## config.mk

```make
export PLATFORM = ihp-sg13g2
export DESIGN_NAME = stream_inst_sync_sink
export DESIGN_NICKNAME = d
export VERILOG_FILES = /design/src/rtl/stream_inst_sync_sink.sv
export SDC_FILE = /design/constraint.sdc
export NUM_CORES = 1
export LEC_CHECK = 0
export BUFFER_PORTS_ARGS = -buffer_cell sg13g2_buf_2
export CAP_MARGIN = 30
export CORE_ASPECT_RATIO = 1.75
export CORE_UTILIZATION = 50
export DETAILED_ROUTE_END_ITERATION = 16
export PLACE_DENSITY_LB_ADDON = 0.3
export SYNTH_ARGS = -nofsm -noshare
export SYNTH_HDL_FRONTEND = slang
export SYNTH_SLANG_ARGS = --single-unit
```

## constraint.sdc

```tcl
create_clock -name clk -period 1.2 [get_ports clk]
set_input_delay 0.06 -clock clk [delete_from_list [all_inputs] [get_ports clk]]
set_output_delay 0.06 -clock clk [all_outputs]
set_load 0.02 [all_outputs]
```

## src/rtl/stream_inst_sync_sink.sv

```systemverilog
//==============================================================================
// Module   : stream_inst_sync_sink
// Brief    : Synchronises an asynchronous drive/free instruction stream into clk
//            and buffers the words in a first-word fall-through FIFO.
//            Optional macro STREAM_SYNC_3FF_EN adds a third synchroniser flop.
// Revision : 1.0 - initial release
//==============================================================================
`default_nettype none

module stream_inst_sync_sink #(
   parameter int DATA_WIDTH        = 128,
   parameter int DEPTH             = 4,
   parameter int FREE_PULSE_CYCLES = 2
) (
   input  logic                         clk,
   input  logic                         rst,
   input  logic                         i_drive,
   output logic                         o_free,
   input  logic [DATA_WIDTH-1:0]        i_data,
   output logic                         o_valid,
   input  logic                         i_ready,
   output logic [DATA_WIDTH-1:0]        o_data,
   output logic [$clog2(DEPTH+1)-1:0]   o_count,
   output logic                         o_full,
   output logic                         o_overrun
);

   localparam int c_aw = $clog2(DEPTH);
   localparam int c_cw = $clog2(DEPTH + 1);
   localparam int c_fw = (FREE_PULSE_CYCLES > 1) ? $clog2(FREE_PULSE_CYCLES) : 1;

   localparam logic [c_cw-1:0] c_depth     = c_cw'(DEPTH);
   localparam logic [c_fw-1:0] c_free_load = c_fw'(FREE_PULSE_CYCLES - 1);

   typedef enum logic [1:0] {
      ST_IDLE = 2'd0,
      ST_PEND = 2'd1,
      ST_FREE = 2'd2
   } state_t;

   // ---------------------------------------------------------------------------
   // Drive-event synchroniser
   // ---------------------------------------------------------------------------
   logic w_sync_in;
   logic r_s1;
   logic r_s2;
   logic r_s3;
   logic w_evt;

`ifdef STREAM_SYNC_3FF_EN
   logic r_s0;

   always_ff @(posedge clk) begin
      if (rst) begin
         r_s0 <= 1'b0;
      end else begin
         r_s0 <= i_drive;
      end
   end

   assign w_sync_in = r_s0;
`else
   assign w_sync_in = i_drive;
`endif

   always_ff @(posedge clk) begin
      if (rst) begin
         r_s1 <= 1'b0;
         r_s2 <= 1'b0;
         r_s3 <= 1'b0;
      end else begin
         r_s1 <= w_sync_in;
         r_s2 <= r_s1;
         r_s3 <= r_s2;
      end
   end

   assign w_evt = r_s2 & ~r_s3;

   // ---------------------------------------------------------------------------
   // FIFO status and handshake
   // ---------------------------------------------------------------------------
   logic [DATA_WIDTH-1:0] r_mem [DEPTH];
   logic [c_aw-1:0]       r_wr_ptr;
   logic [c_aw-1:0]       r_rd_ptr;
   logic [c_cw-1:0]       r_count;
   logic                  w_full;
   logic                  w_pop;
   logic                  w_wr;
   logic                  w_space;

   state_t                r_state;
   logic [c_fw-1:0]       r_free_cnt;
   logic                  r_free;
   logic                  r_overrun;

   assign w_full  = (r_count == c_depth);
   assign o_valid = (r_count != '0);
   assign w_pop   = o_valid & i_ready;
   // A pop on the same edge frees a slot for a word waiting in PEND.
   assign w_space = ~w_full | w_pop;
   assign w_wr    = ((r_state == ST_IDLE) & w_evt & ~w_full) |
                    ((r_state == ST_PEND) & w_space);

   // ---------------------------------------------------------------------------
   // Capture FSM with registered free pulse
   // ---------------------------------------------------------------------------
   always_ff @(posedge clk) begin
      if (rst) begin
         r_state    <= ST_IDLE;
         r_free     <= 1'b0;
         r_free_cnt <= '0;
         r_overrun  <= 1'b0;
      end else begin
         if (w_evt && (r_state != ST_IDLE)) begin
            r_overrun <= 1'b1;
         end
         case (r_state)
            ST_IDLE: begin
               if (w_evt) begin
                  if (w_wr) begin
                     r_state    <= ST_FREE;
                     r_free     <= 1'b1;
                     r_free_cnt <= c_free_load;
                  end else begin
                     r_state <= ST_PEND;
                  end
               end
            end
            ST_PEND: begin
               if (w_wr) begin
                  r_state    <= ST_FREE;
                  r_free     <= 1'b1;
                  r_free_cnt <= c_free_load;
               end
            end
            ST_FREE: begin
               if (r_free_cnt == '0) begin
                  r_state <= ST_IDLE;
                  r_free  <= 1'b0;
               end else begin
                  r_free_cnt <= r_free_cnt - c_fw'(1);
               end
            end
            default: begin
               r_state <= ST_IDLE;
               r_free  <= 1'b0;
            end
         endcase
      end
   end

   // ---------------------------------------------------------------------------
   // FIFO storage, pointers and occupancy
   // ---------------------------------------------------------------------------
   always_ff @(posedge clk) begin
      if (w_wr) begin
         r_mem[r_wr_ptr] <= i_data;
      end
   end

   always_ff @(posedge clk) begin
      if (rst) begin
         r_wr_ptr <= '0;
         r_rd_ptr <= '0;
         r_count  <= '0;
      end else begin
         if (w_wr) begin
            r_wr_ptr <= r_wr_ptr + c_aw'(1);
         end
         if (w_pop) begin
            r_rd_ptr <= r_rd_ptr + c_aw'(1);
         end
         case ({w_wr, w_pop})
            2'b10:   r_count <= r_count + c_cw'(1);
            2'b01:   r_count <= r_count - c_cw'(1);
            default: r_count <= r_count;
         endcase
      end
   end

   assign o_data    = o_valid ? r_mem[r_rd_ptr] : '0;
   assign o_count   = r_count;
   assign o_full    = w_full;
   assign o_free    = r_free;
   assign o_overrun = r_overrun;

endmodule

`default_nettype wire

```

# Yosys cells after proc, flatten, opt, wreduce, memory -nomap -nowiden
# Memories as Yosys holds them, arrays and structs flattened. A register that Yosys moved wholly into a read port is not among the register bits.
# Index checks and enable logic that the tools add are counted.
# op_classes
eq_ne,8
bitwise,9
n_mux,19
add_sub_neg,5
n_reduce_logical,9
# op_table
op,n
128-bit 2-to-1 mux,1
2-bit 2-to-1 mux,6
1-bit 2-to-1 mux,8
"2-bit != test, second input constant",3
1-bit case mux with 3 select lines,2
2-bit case mux with 3 select lines,1
3-bit case mux with 2 select lines,1
3-bit nonzero test,2
1-bit bitwise AND,5
"2-bit by 1-bit adder with 2-bit output, second input constant",2
"2-bit by 1-bit equality test with 1-bit output, second input constant",2
"2-bit equality test, second input constant",2
2-bit AND reduction,2
2-bit nonzero test,2
"3-bit by 1-bit adder with 3-bit output, second input constant",1
"3-bit equality test, second input constant",1
3-bit AND reduction,1
"3-bit by 1-bit subtractor with 3-bit output, second input constant",1
2-bit zero test,1
1-bit inverter,2
1-bit bitwise OR,2
1-bit logical AND,1
"1-bit subtractor, second input constant",1
# word_totals
ff_bits,15
elab_cells,61
mem_count,1
ram_bits,512
input_bits,132
# mem_list
name,words,width,rd,rd_ports_with_merged_regs,wr,line_no,rtl
r_mem,4,128,1,1,1,83,logic [DATA_WIDTH-1:0] r_mem [DEPTH];

# Depth between registers and ports, before layout
# Gate-level depths: netlist (run 1).
# logic_depth
depth_word,8
depth_mapped,9

# Least setup slack after synthesis (run 1)
# OpenSTA, ideal clock, no wires.
# synth_path
path_kind,reg-to-reg
start,"register r_count[0], in the netlist o_count[0]"
end,memory r_mem[2][100]
arrival_time_ns,1.257
path_stages_with_launch,10
slack_ns,-0.179
setup_ns,0.122
path_cell_list,dfrbpq_1 -> buf_16 -> nor2_2 -> buf_8 -> a21o_1 -> a221oi_1 -> buf_8 -> buf_16 -> buf_16 -> mux2_1
# synth_via
elab_chain_cells,7
elab_cells_between_ends,10
classes_between,eq/ne: 1; mux: 2; bitwise: 6; reduce/logical: 1
# synth_rtl
item,line_no,rtl
"start, declared",86,logic [c_cw-1:0] r_count;
"start signal, assigned",175,2'b10: r_count <= r_count + c_cw'(1);
"start signal, assigned",176,2'b01: r_count <= r_count - c_cw'(1);
"start signal, assigned",177,default: r_count <= r_count;
3-bit nonzero test or 3-bit equality test (tied branches),"98, 97",
1-bit bitwise AND or 1-bit inverter (tied branches),"99, 101, 102",
1-bit bitwise OR,101,assign w_space = ~w_full | w_pop;
1-bit bitwise AND,103,((r_state == ST_PEND) & w_space);
1-bit bitwise OR *,102,assign w_wr = ((r_state == ST_IDLE) & w_evt & ~w_full) |
1-bit 2-to-1 mux *,157,if (w_wr) begin
1-bit 2-to-1 mux (implied by the code) *,158,r_mem[r_wr_ptr] <= i_data;
"end, declared",83,
# Mark *: on every way between the ends. The rest lies on a longest branch, timed or not.

# Final worst setup path (run 1)
# layout_path
start,"register r_count[2], in the netlist o_count[2]"
end,output o_data[6]
# layout_via
elab_chain_cells,2
# layout_rtl
item,line_no,rtl
3-bit nonzero test,98,assign o_valid = (r_count != '0);
128-bit 2-to-1 mux,182,assign o_data = o_valid ? r_mem[r_rd_ptr] : '0;
"end, declared",22,"output logic [DATA_WIDTH-1:0] o_data,"
# No other way between the ends.

==> results of run 1 <==
layer usage:
layer   track usage [%]  part of all wire (%)  vias up  wire length (um)
Metal1                -                     -     7999                 -
Metal2            25.80                    59     7482             54060
Metal3            14.48                    39      275             35620
Metal4           0.1352                   2.3        2              2076
Metal5                0                 0.028        -                26
metrics by stage:
stage	utilization, %	setup TNS [ns]
2_1_floorplan	-	-18.14
3_3_place_gp	58.39	-36.02
3_5_place_dp	58.39	-39.43
4_1_cts	69.34	-57.07
5_1_grt	72.97	-132.49
6_report	72.97	-63.27
cells by family (layout without fill, tap and decap cells):
group | count (synthesis) | count (layout) | share of synthesized area (%)
muxes | 644 | 644 | 31.98
DFF | 529 | 529 | 58.20
and+or+nand+nor | 170 | 170 | 3.496
buffers and inverters | 129 | 821 | 5.611
AOI/OAI and AO/OA | 27 | 27 | 0.6395
xor gates and xnor gates | 2 | 2 | 0.06519
other | 1 | 529 | 0.01630
critical path, stage by stage (launching register included):
cell      delay [ns]
dfrbpq_2        0.19
buf_8           0.08
or3_1           0.21
buf_8           0.12
buf_4           0.09
buf_4           0.09
and2_1          0.10
buf_2           0.11
Yosys cell counts (all sizes together), types with 5 or more instances:
cell | n | area [um2]
a21oi | 12 | 114.3
a221oi | 5 | 72.58
and2 | 129 | 1170
buf | 121 | 2455
dfrbpq | 529 | 25920
inv | 8 | 43.55
mux2 | 516 | 9362
mux4 | 128 | 4877
nor2 | 9 | 68.95
nor2b | 12 | 108.9
o21ai | 7 | 63.50
power groups by stage:
stage               Combinational [W]  Sequential, W  Clock, W
floorplan                     0.00515         0.0271         0
CTS                           0.00907         0.0273    0.0175
global route                   0.0107         0.0275    0.0182
global placement              0.00734         0.0273         0
finish                         0.0102         0.0273    0.0175
detailed placement            0.00741         0.0274         0
final cells by class:
class,count,area (um2)
sequential,529,25920
clock buffer,98,4445
clock inverter,1,5.443
timing repair buffer,714,14130
fill,3068,23920
multi-input combinational,843,16190
inverter,8,43.55
tie,529,3839
registers in the layout (all words and copies together) (netlist names), named ones only:
register	count
r_rd_ptr	2
o_free	1
r_s1	1
r_s3	1
r_wr_ptr	2
o_overrun	1
r_free_cnt	1
r_s2	1
r_mem	512
o_count	3
r_state	2
cells in the final DEF (no fill, tap or decap), types with 5 or more instances in the layout:
cell type	n
buf_8	146
dlygate4sd3_1	131
mux4_1	128
and2_1	103
buf_2	221
tiehi	529
and2_2	26
buf_4	14
o21ai_1	7
a21oi_1	8
dfrbpq_1	524
a221oi_1	5
inv_1	9
nor2_1	8
dfrbpq_2	5
mux2_1	516
buf_16	226
nor2b_1	11
buf_1	74
timing repair:
item | CTS | global route
endpoints found under the setup margin | 601 | 645
hold buffers | 131 | 0
setup buffers | 38 | 59
gates resized for setup | 243 | 247
pin swaps | 16 | 9
endpoints found under the hold margin | 517 | 0
worst min-delay path by stage:
stage | start | endpoint | slack, ns | cells after the start
6_report | i_ready | r_rd_ptr[1] | 0.24 | 5
5_1_grt | i_ready | r_rd_ptr[1] | 0.21 | 5
4_1_cts | i_ready | r_rd_ptr[1] | 0.18 | 5
3_5_place_dp | i_drive | r_s1 | 0.23 | 2
3_3_place_gp | i_drive | r_s1 | 0.23 | 2
2_1_floorplan | i_drive | r_s1 | 0.15 | 1
==> results.py, run 1 <==
metrics = {
    "synth": {
        "ys_ff_latch": 529,
        "yosysSeqAreaShare_pct": 58.20,
        "synth_area_per_cell_um2": 29.65,
        "yosys_warnings": 1,
        "postSynthCellCount": 1502,
        "ys_types": 30,
        "synth_ff_type": "dfrbpq_1",
        "synth_area_mm2": 0.04453,
    },
    "critical_path": {
        "critPathKind": "reg2out",
        "r2r_start": "o_count[0]",
        "crit_required_ns": 1.14,
        "reg2reg_slack_ns": -0.16,
        "worstSetupStartpoint": "o_count[2]",
        "endpoint_kind": "output pin",
        "arrival_ns": 1.32,
        "startpoint_type": "register",
        "worst_r2r_endpoint": "r_mem[0][30]",
        "reg2reg_depth": 10,
        "path_max_fanout": 7,
        "cp-endpoint": "o_data[6]",
    },
    "placement": {
        "dp.cells": 2408,
        "dp_slack_ns": -0.2000,
        "portBuffers": 266,
        "gp_congestion": 0.5395,
        "hpwl_um": 61080,
        "placed_cell_area_mm2": 0.05167,
    },
    "clocking": {
        "cts_tree": "done",
        "clockRootBuffer": "buf_16",
        "clk_latency_ns": 0.33,
        "cts_buffers": 84,
        "cts_sinks": 529,
        "max-clock-path-buffers": 3,
        "path_clk_slew_ns": 0.02,
        "htreeDepth": 4,
    },
    "timing": {
        "setup_violations": 635,
        "worst_slack_ns": -0.1839,
        "slew_viol_final": 0,
        "max_slew_margin_pct": 90.62,
        "final-hold-violation-count": 0,
        "hold_slack_ns": 0.2368,
        "skew_ns": 0.01170,
        "worst_pin_slew_ns": 0.2351,
        "rsz0062_at_grt": "true",
        "fanout_violations": 1,
        "finalCritPeriodShare_pct": 115.3,
        "timing.fmax_mhz": 722.6,
        "period_needed_ns": 1.384,
    },
    "status": {
        "violations": "max-fanout violations, negative setup slack",
        "outcome": "complete, but fails checks",
    },
    "pwr": {
        "pwr-share-seq_pct": 49.7,
        "comb_power_share_pct": 18.5,
        "power.leakage_nw": 2293,
        "clkPwrFrac_pct": 31.8,
        "power_report.internal_total_w": 0.04475,
        "p_per_area_mw_per_mm2": 851.2,
        "p_switching_w": 0.01022,
        "max-vdd-ir-drop_mv": 17.98,
        "switching_share_pct": 18.59,
        "total_power_w": 0.05497,
    },
    "die": {
        "die_x_um": 260.6,
        "die_y_um": 429.8,
        "core_area_mm2": 0.08850,
        "initial_core_util_pct": 50.32,
        "die_area_mm2": 0.1120,
        "io_pins": 267,
        "rows": 104,
        "n_tap_cell": 0,
    },
    "grt": {
        "grt_remaining_overflow": 0,
        "grt_pass1_vias": 17040,
        "antenna_found_initial": 0,
        "grt_max_degree": 17,
        "grt_pass1_wl_um": 128500,
        "track_usage_pct": 9.796,
    },
    "layout": {
        "drive_gt1_share_pct": 23.70,
        "syn_to_final_growth_pct": 45.02,
        "nets": 2841,
        "final_area_mm2": 0.06458,
        "antenna_cells": 0,
        "layout.cells.non_filler": 2722,
    },
    "routing": {
        "final_antenna_net_count": 0,
        "wl_per_cell_um": 33.72,
        "dr.pass1.iters": 4,
        "drc": 0,
        "dr_total_vias": 15760,
        "drtIter0Drc": 816,
        "wirelength_um": 91790,
        "vias_per_cell": 5.789,
    },
    "hold_path": {
        "hp-class": "in2reg",
    },
    "job": {
        "drv_cap": 0,
    },
}
No activity file was read; power rests on OpenSTA's default activity.
==> run 2, diff against run 1 <==
Settings changed: SKIP_CTS_REPAIR_TIMING from default to 1.
==> results.py, run 2 (synthesized netlist as in run 1, its figures left out) <==
metrics = {
    "status": {
        "outcome": "complete, but fails checks",
        "violations": "max-fanout violations, negative setup slack",
    },
    "clocking": {
        "cts_buffers": 84,
        "htreeDepth": 4,
        "clk_latency_ns": 0.33,
        "max-clock-path-buffers": 3,
        "cts_tree": "done",
        "path_clk_slew_ns": 0.02,
        "cts_sinks": 529,
        "clockRootBuffer": "buf_16",
    },
    "critical_path": {
        "crit_required_ns": 1.40,
        "worstSetupStartpoint": "r_s3",
        "slowest_stage": "a221oi_1",
        "cp_cell_sequence": "nand2b_1 -> a21o_1 -> a221oi_1 -> buf_4 -> buf_2 -> buf_4 -> mux2_1",
        "startpoint_type": "register",
        "endpoint_kind": "register",
        "critPathKind": "reg2reg",
        "r2r_start": "r_s3",
        "cp_common_cell": "buf_4",
        "arrival_ns": 1.61,
        "path_max_fanout": 5,
        "max_stage_delay_ns": 0.27,
    },
    "routing": {
        "drtIter0Drc": 758,
        "dr.pass1.iters": 4,
        "final_antenna_net_count": 0,
        "vias_per_cell": 5.595,
        "wl_per_cell_um": 31.41,
        "drc": 0,
        "dr_total_vias": 15070,
        "wirelength_um": 84600,
    },
    "layout": {
        "layout.cells.non_filler": 2693,
        "fillers": 3406,
        "drive_gt1_share_pct": 21.46,
        "layout_commonest_cell": "tiehi",
        "layout_common_cells": "529 x tiehi, 524 x dfrbpq_1, 516 x mux2_1, 251 x buf_2, 153 x buf_16",
        "syn_to_final_growth_pct": 38.02,
        "top_register": "r_mem",
        "nets": 2812,
        "largest_register_ffs": 512,
        "antenna_cells": 0,
    },
    "timing": {
        "final-hold-violation-count": 0,
        "skew_ns": 0.01420,
        "fanout_violations": 1,
        "slew_viol_final": 0,
        "timing.fmax_mhz": 709.6,
        "hold_slack_ns": 0.2340,
        "worst_pin_slew_ns": 0.2679,
        "worst_slack_ns": -0.2093,
        "rsz0062_at_grt": "true",
        "setup_violations": 619,
        "finalCritPeriodShare_pct": 117.4,
        "max_slew_margin_pct": 89.31,
        "setup-tns-final_ns": -66.13,
        "period_needed_ns": 1.409,
    },
    "pwr": {
        "switching_share_pct": 18.26,
        "p_switching_w": 0.009863,
        "max-vdd-ir-drop_mv": 22.83,
        "power_report.internal_total_w": 0.04414,
        "power.leakage_nw": 2371,
        "clkPwrFrac_pct": 32.2,
        "pwr-share-seq_pct": 50.5,
        "comb_power_share_pct": 17.3,
        "total_power_w": 0.05400,
        "p_per_area_mw_per_mm2": 878.6,
    },
    "die": {
        "core_area_mm2": 0.08850,
        "die_y_um": 429.8,
        "die_area_mm2": 0.1120,
        "initial_core_util_pct": 50.32,
        "n_tap_cell": 0,
        "io_pins": 267,
        "die_x_um": 260.6,
        "rows": 104,
    },
    "grt": {
        "grt_remaining_overflow": 0,
        "grt_max_degree": 17,
        "grt_pass1_wl_um": 120800,
        "antenna_found_initial": 0,
        "grt_pass1_vias": 16190,
        "track_usage_pct": 9.226,
    },
    "placement": {
        "hpwl_um": 61080,
        "portBuffers": 266,
        "gp_congestion": 0.5395,
        "dp.cells": 2408,
    },
    "hold_path": {
        "hp-class": "in2reg",
        "worstHoldStart": "i_ready",
    },
    "job": {
        "drv_cap": 0,
    },
}
==> run 2: cell types whose count changed in the layout (fill, tap and decap cells not counted), moves of 5 or more <==
cell	previous run	this run
buf_16	226	153
buf_2	221	251
buf_1	74	93
and2_1	103	118
and2_2	26	11
buf_8	146	136
buf_4	14	19
==> run 2: stage by stage <==
stage / instance area (um2) / worst slack (ns) / utilization [%]
finish: 61460 / -0.2093 / 69.45
global route: 61460 / -0.3154 / 69.45
CTS: 56120 / -0.3265 / 63.42
detailed placement: 51670 / -0.2000 / 58.39
global placement: 51670 / -0.1801 / 58.39
floorplan: 48370 / -0.09273 / -
==> run 2: worst paths after layout <==
path	end	slack [ns]	cells after the start
min reg2reg	r_s2	0.26	1
max reg2reg	r_mem[1][8]	-0.21	7
max	r_mem[1][8]	-0.21	7
min	r_rd_ptr[1]	0.23	5
==> run 2: worst max-delay path: cells and delay by family, from the launching register on <==
family                 cells  cell delay, ns
AO/OA/AOI/OAI              2            0.41
buffers and inverters      3            0.44
flip-flops                 1            0.18
multiplexers               1            0.16
AND/OR/NAND/NOR            1            0.09
==> run 2: power groups by stage <==
stage	Clock, W	Sequential (W)	Combinational, W
after global placement	0	0.0273	0.00734
after global routing	0.0182	0.0274	0.00991
after detailed placement	0	0.0274	0.00741
after floorplan	0	0.0271	0.00515
final	0.0174	0.0273	0.00932
after CTS	0.0175	0.0273	0.00748
==> run 2: layout make-up <==
cell class / count / area [um2] / area share, %
flip-flops and latches: 529 / 25920 / 42.18
tie cells: 529 / 3839 / 6.247
clock buffers: 98 / 4445 / 7.233
inverters: 8 / 43.55 / 0.07085
multi-input cells: 843 / 16130 / 26.25
repair buffers: 685 / 11070 / 18.01
clock inverters: 1 / 5.443 / 0.008856
==> run 2: per-layer routing <==
| metal | vias to the layer above | global-route usage [%] | routed length [um] | part of all wire, % |
|---|---|---|---|---|
| Metal4 | 4 | 0.1932 | 1033 | 1.2 |
| Metal3 | 140 | 14.26 | 34350 | 41 |
| Metal5 | - | 0 | 9 | 0.011 |
| Metal2 | 6992 | 23.43 | 49200 | 58 |
| Metal1 | 7932 | - | - | - |
==> run 3, diff against run 2 <==
Clock period 1.2 ns to 1.3 ns, I/O delays scaled along.
==> results.py, run 3 (synthesized netlist as in run 1, its figures left out) <==
metrics = {
    "status": {
        "outcome": "complete, but fails checks",
        "violations": "max-fanout violations, negative setup slack",
    },
    "timing": {
        "final-hold-violation-count": 0,
        "setup-tns-final_ns": -15.49,
        "worst_slack_ns": -0.1131,
        "skew_ns": 0.01357,
        "setup_violations": 300,
        "hold_slack_ns": 0.2095,
        "period_needed_ns": 1.413,
        "finalCritPeriodShare_pct": 108.7,
        "fanout_violations": 1,
        "rsz0062_at_grt": "true",
        "worst_pin_slew_ns": 0.2757,
        "slew_viol_final": 0,
        "max_slew_margin_pct": 89.00,
        "timing.fmax_mhz": 707.7,
    },
    "clocking": {
        "max-clock-path-buffers": 3,
        "clk_latency_ns": 0.33,
        "cts_tree": "done",
        "cts_sinks": 529,
        "cts_buffers": 84,
        "htreeDepth": 4,
        "path_clk_slew_ns": 0.03,
        "clockRootBuffer": "buf_16",
    },
    "pwr": {
        "switching_share_pct": 18.35,
        "power.leakage_nw": 2386,
        "p_per_area_mw_per_mm2": 824.1,
        "max-vdd-ir-drop_mv": 9.302,
        "total_power_w": 0.04982,
        "clkPwrFrac_pct": 32.2,
        "pwr-share-seq_pct": 50.5,
        "p_switching_w": 0.009139,
        "power_report.internal_total_w": 0.04068,
        "comb_power_share_pct": 17.2,
    },
    "critical_path": {
        "cp-endpoint": "r_mem[1][60]",
        "startpoint_type": "register",
        "endpoint_kind": "register",
        "worst_r2r_endpoint": "r_mem[1][60]",
        "worstSetupStartpoint": "r_s3",
        "critPathKind": "reg2reg",
        "arrival_ns": 1.62,
        "crit_required_ns": 1.51,
        "reg2reg_depth": 10,
        "r2r_start": "r_s3",
        "reg2reg_slack_ns": -0.11,
        "path_max_fanout": 6,
    },
    "die": {
        "rows": 104,
        "core_area_mm2": 0.08850,
        "die_y_um": 429.8,
        "die_x_um": 260.6,
        "die_area_mm2": 0.1120,
        "initial_core_util_pct": 50.32,
        "n_tap_cell": 0,
        "io_pins": 267,
    },
    "routing": {
        "wl_per_cell_um": 32.17,
        "final_antenna_net_count": 0,
        "drtIter0Drc": 633,
        "vias_per_cell": 5.589,
        "dr_total_vias": 14820,
        "wirelength_um": 85280,
        "dr.pass1.iters": 4,
        "drc": 0,
    },
    "grt": {
        "antenna_found_initial": 0,
        "grt_remaining_overflow": 0,
        "track_usage_pct": 9.490,
        "grt_pass1_wl_um": 122400,
        "grt_max_degree": 17,
        "grt_pass1_vias": 15990,
    },
    "layout": {
        "syn_to_final_growth_pct": 35.74,
        "layout.cells.non_filler": 2651,
        "largest_register_ffs": 512,
        "drive_gt1_share_pct": 21.99,
        "top_register": "r_mem",
        "layout_commonest_cell": "tiehi",
        "fillers": 3565,
        "antenna_cells": 0,
        "layout_common_cells": "529 x tiehi, 523 x dfrbpq_1, 516 x mux2_1, 267 x buf_2, 138 x buf_16",
        "nets": 2770,
    },
    "job": {
        "drv_cap": 0,
    },
    "placement": {
        "hpwl_um": 62890,
        "dp.cells": 2386,
        "gp_congestion": 0.5434,
        "dp_slack_ns": -0.3537,
        "portBuffers": 266,
    },
    "hold_path": {
        "hp-class": "in2reg",
    },
}
==> run 3: cell types whose count changed in the layout (fill, tap and decap cells not counted), moves of 3 or more <==
cell,before,now
buf_8,136,123
buf_4,19,22
buf_2,251,267
buf_16,153,138
and2_1,118,105
buf_1,93,60
and2_2,11,24
==> run 3: how the worst min path moves through the flow <==
stage / startpoint / to / slack, ns / cells after the start
2_1_floorplan: i_drive / r_s1 / 0.16 / 1
3_3_place_gp: i_drive / r_s1 / 0.22 / 2
3_5_place_dp: i_drive / r_s1 / 0.22 / 2
4_1_cts: i_drive / r_s1 / -0.17 / 2
5_1_grt: i_ready / register / 0.21 / 5
6_report: i_ready / r_rd_ptr[1] / 0.21 / 5
==> run 3: critical path: stages, from the launching register on <==
cell,delay [ns]
dfrbpq_2,0.18
nand2b_1,0.10
a21o_1,0.13
buf_1,0.08
a221oi_1,0.18
buf_2,0.13
buf_8,0.09
buf_16,0.08
buf_16,0.08
buf_4,0.11
mux2_1,0.16
==> run 3: layout make-up <==
class / instances / area (um2) / area share, %
clock buffer: 98 / 4445 / 7.354
clock inverter: 1 / 5.443 / 0.009005
inverter: 8 / 43.55 / 0.07204
multi-input combinational: 843 / 16160 / 26.73
sequential: 529 / 25930 / 42.89
tie: 529 / 3839 / 6.351
timing repair buffer: 643 / 10030 / 16.60
==> run 3: metal layers <==
metal | vias to the layer above | GRT usage (%) | routed length [um]
Metal1 | 7837 | - | -
Metal2 | 6853 | 25.12 | 50260
Metal3 | 126 | 14.00 | 34260
Metal4 | 0 | 0.03864 | 762
Metal5 | - | 0 | 0
==> run 3: power groups by stage <==
stage / Combinational, W / Clock (W) / Sequential (W)
6_report: 0.00857 / 0.0161 / 0.0252
5_1_grt: 0.00909 / 0.0167 / 0.0253
4_1_cts: 0.00696 / 0.0162 / 0.0252
3_5_place_dp: 0.00689 / 0 / 0.0253
3_3_place_gp: 0.00684 / 0 / 0.0252
2_1_floorplan: 0.00476 / 0 / 0.0250
==> run 3: through the flow <==
step | utilization [%] | cell area [um2]
floorplan | - | 48370
global placement | 57.94 | 51270
detailed placement | 57.99 | 51320
CTS | 63.02 | 55770
global route | 68.30 | 60450
finish | 68.30 | 60450
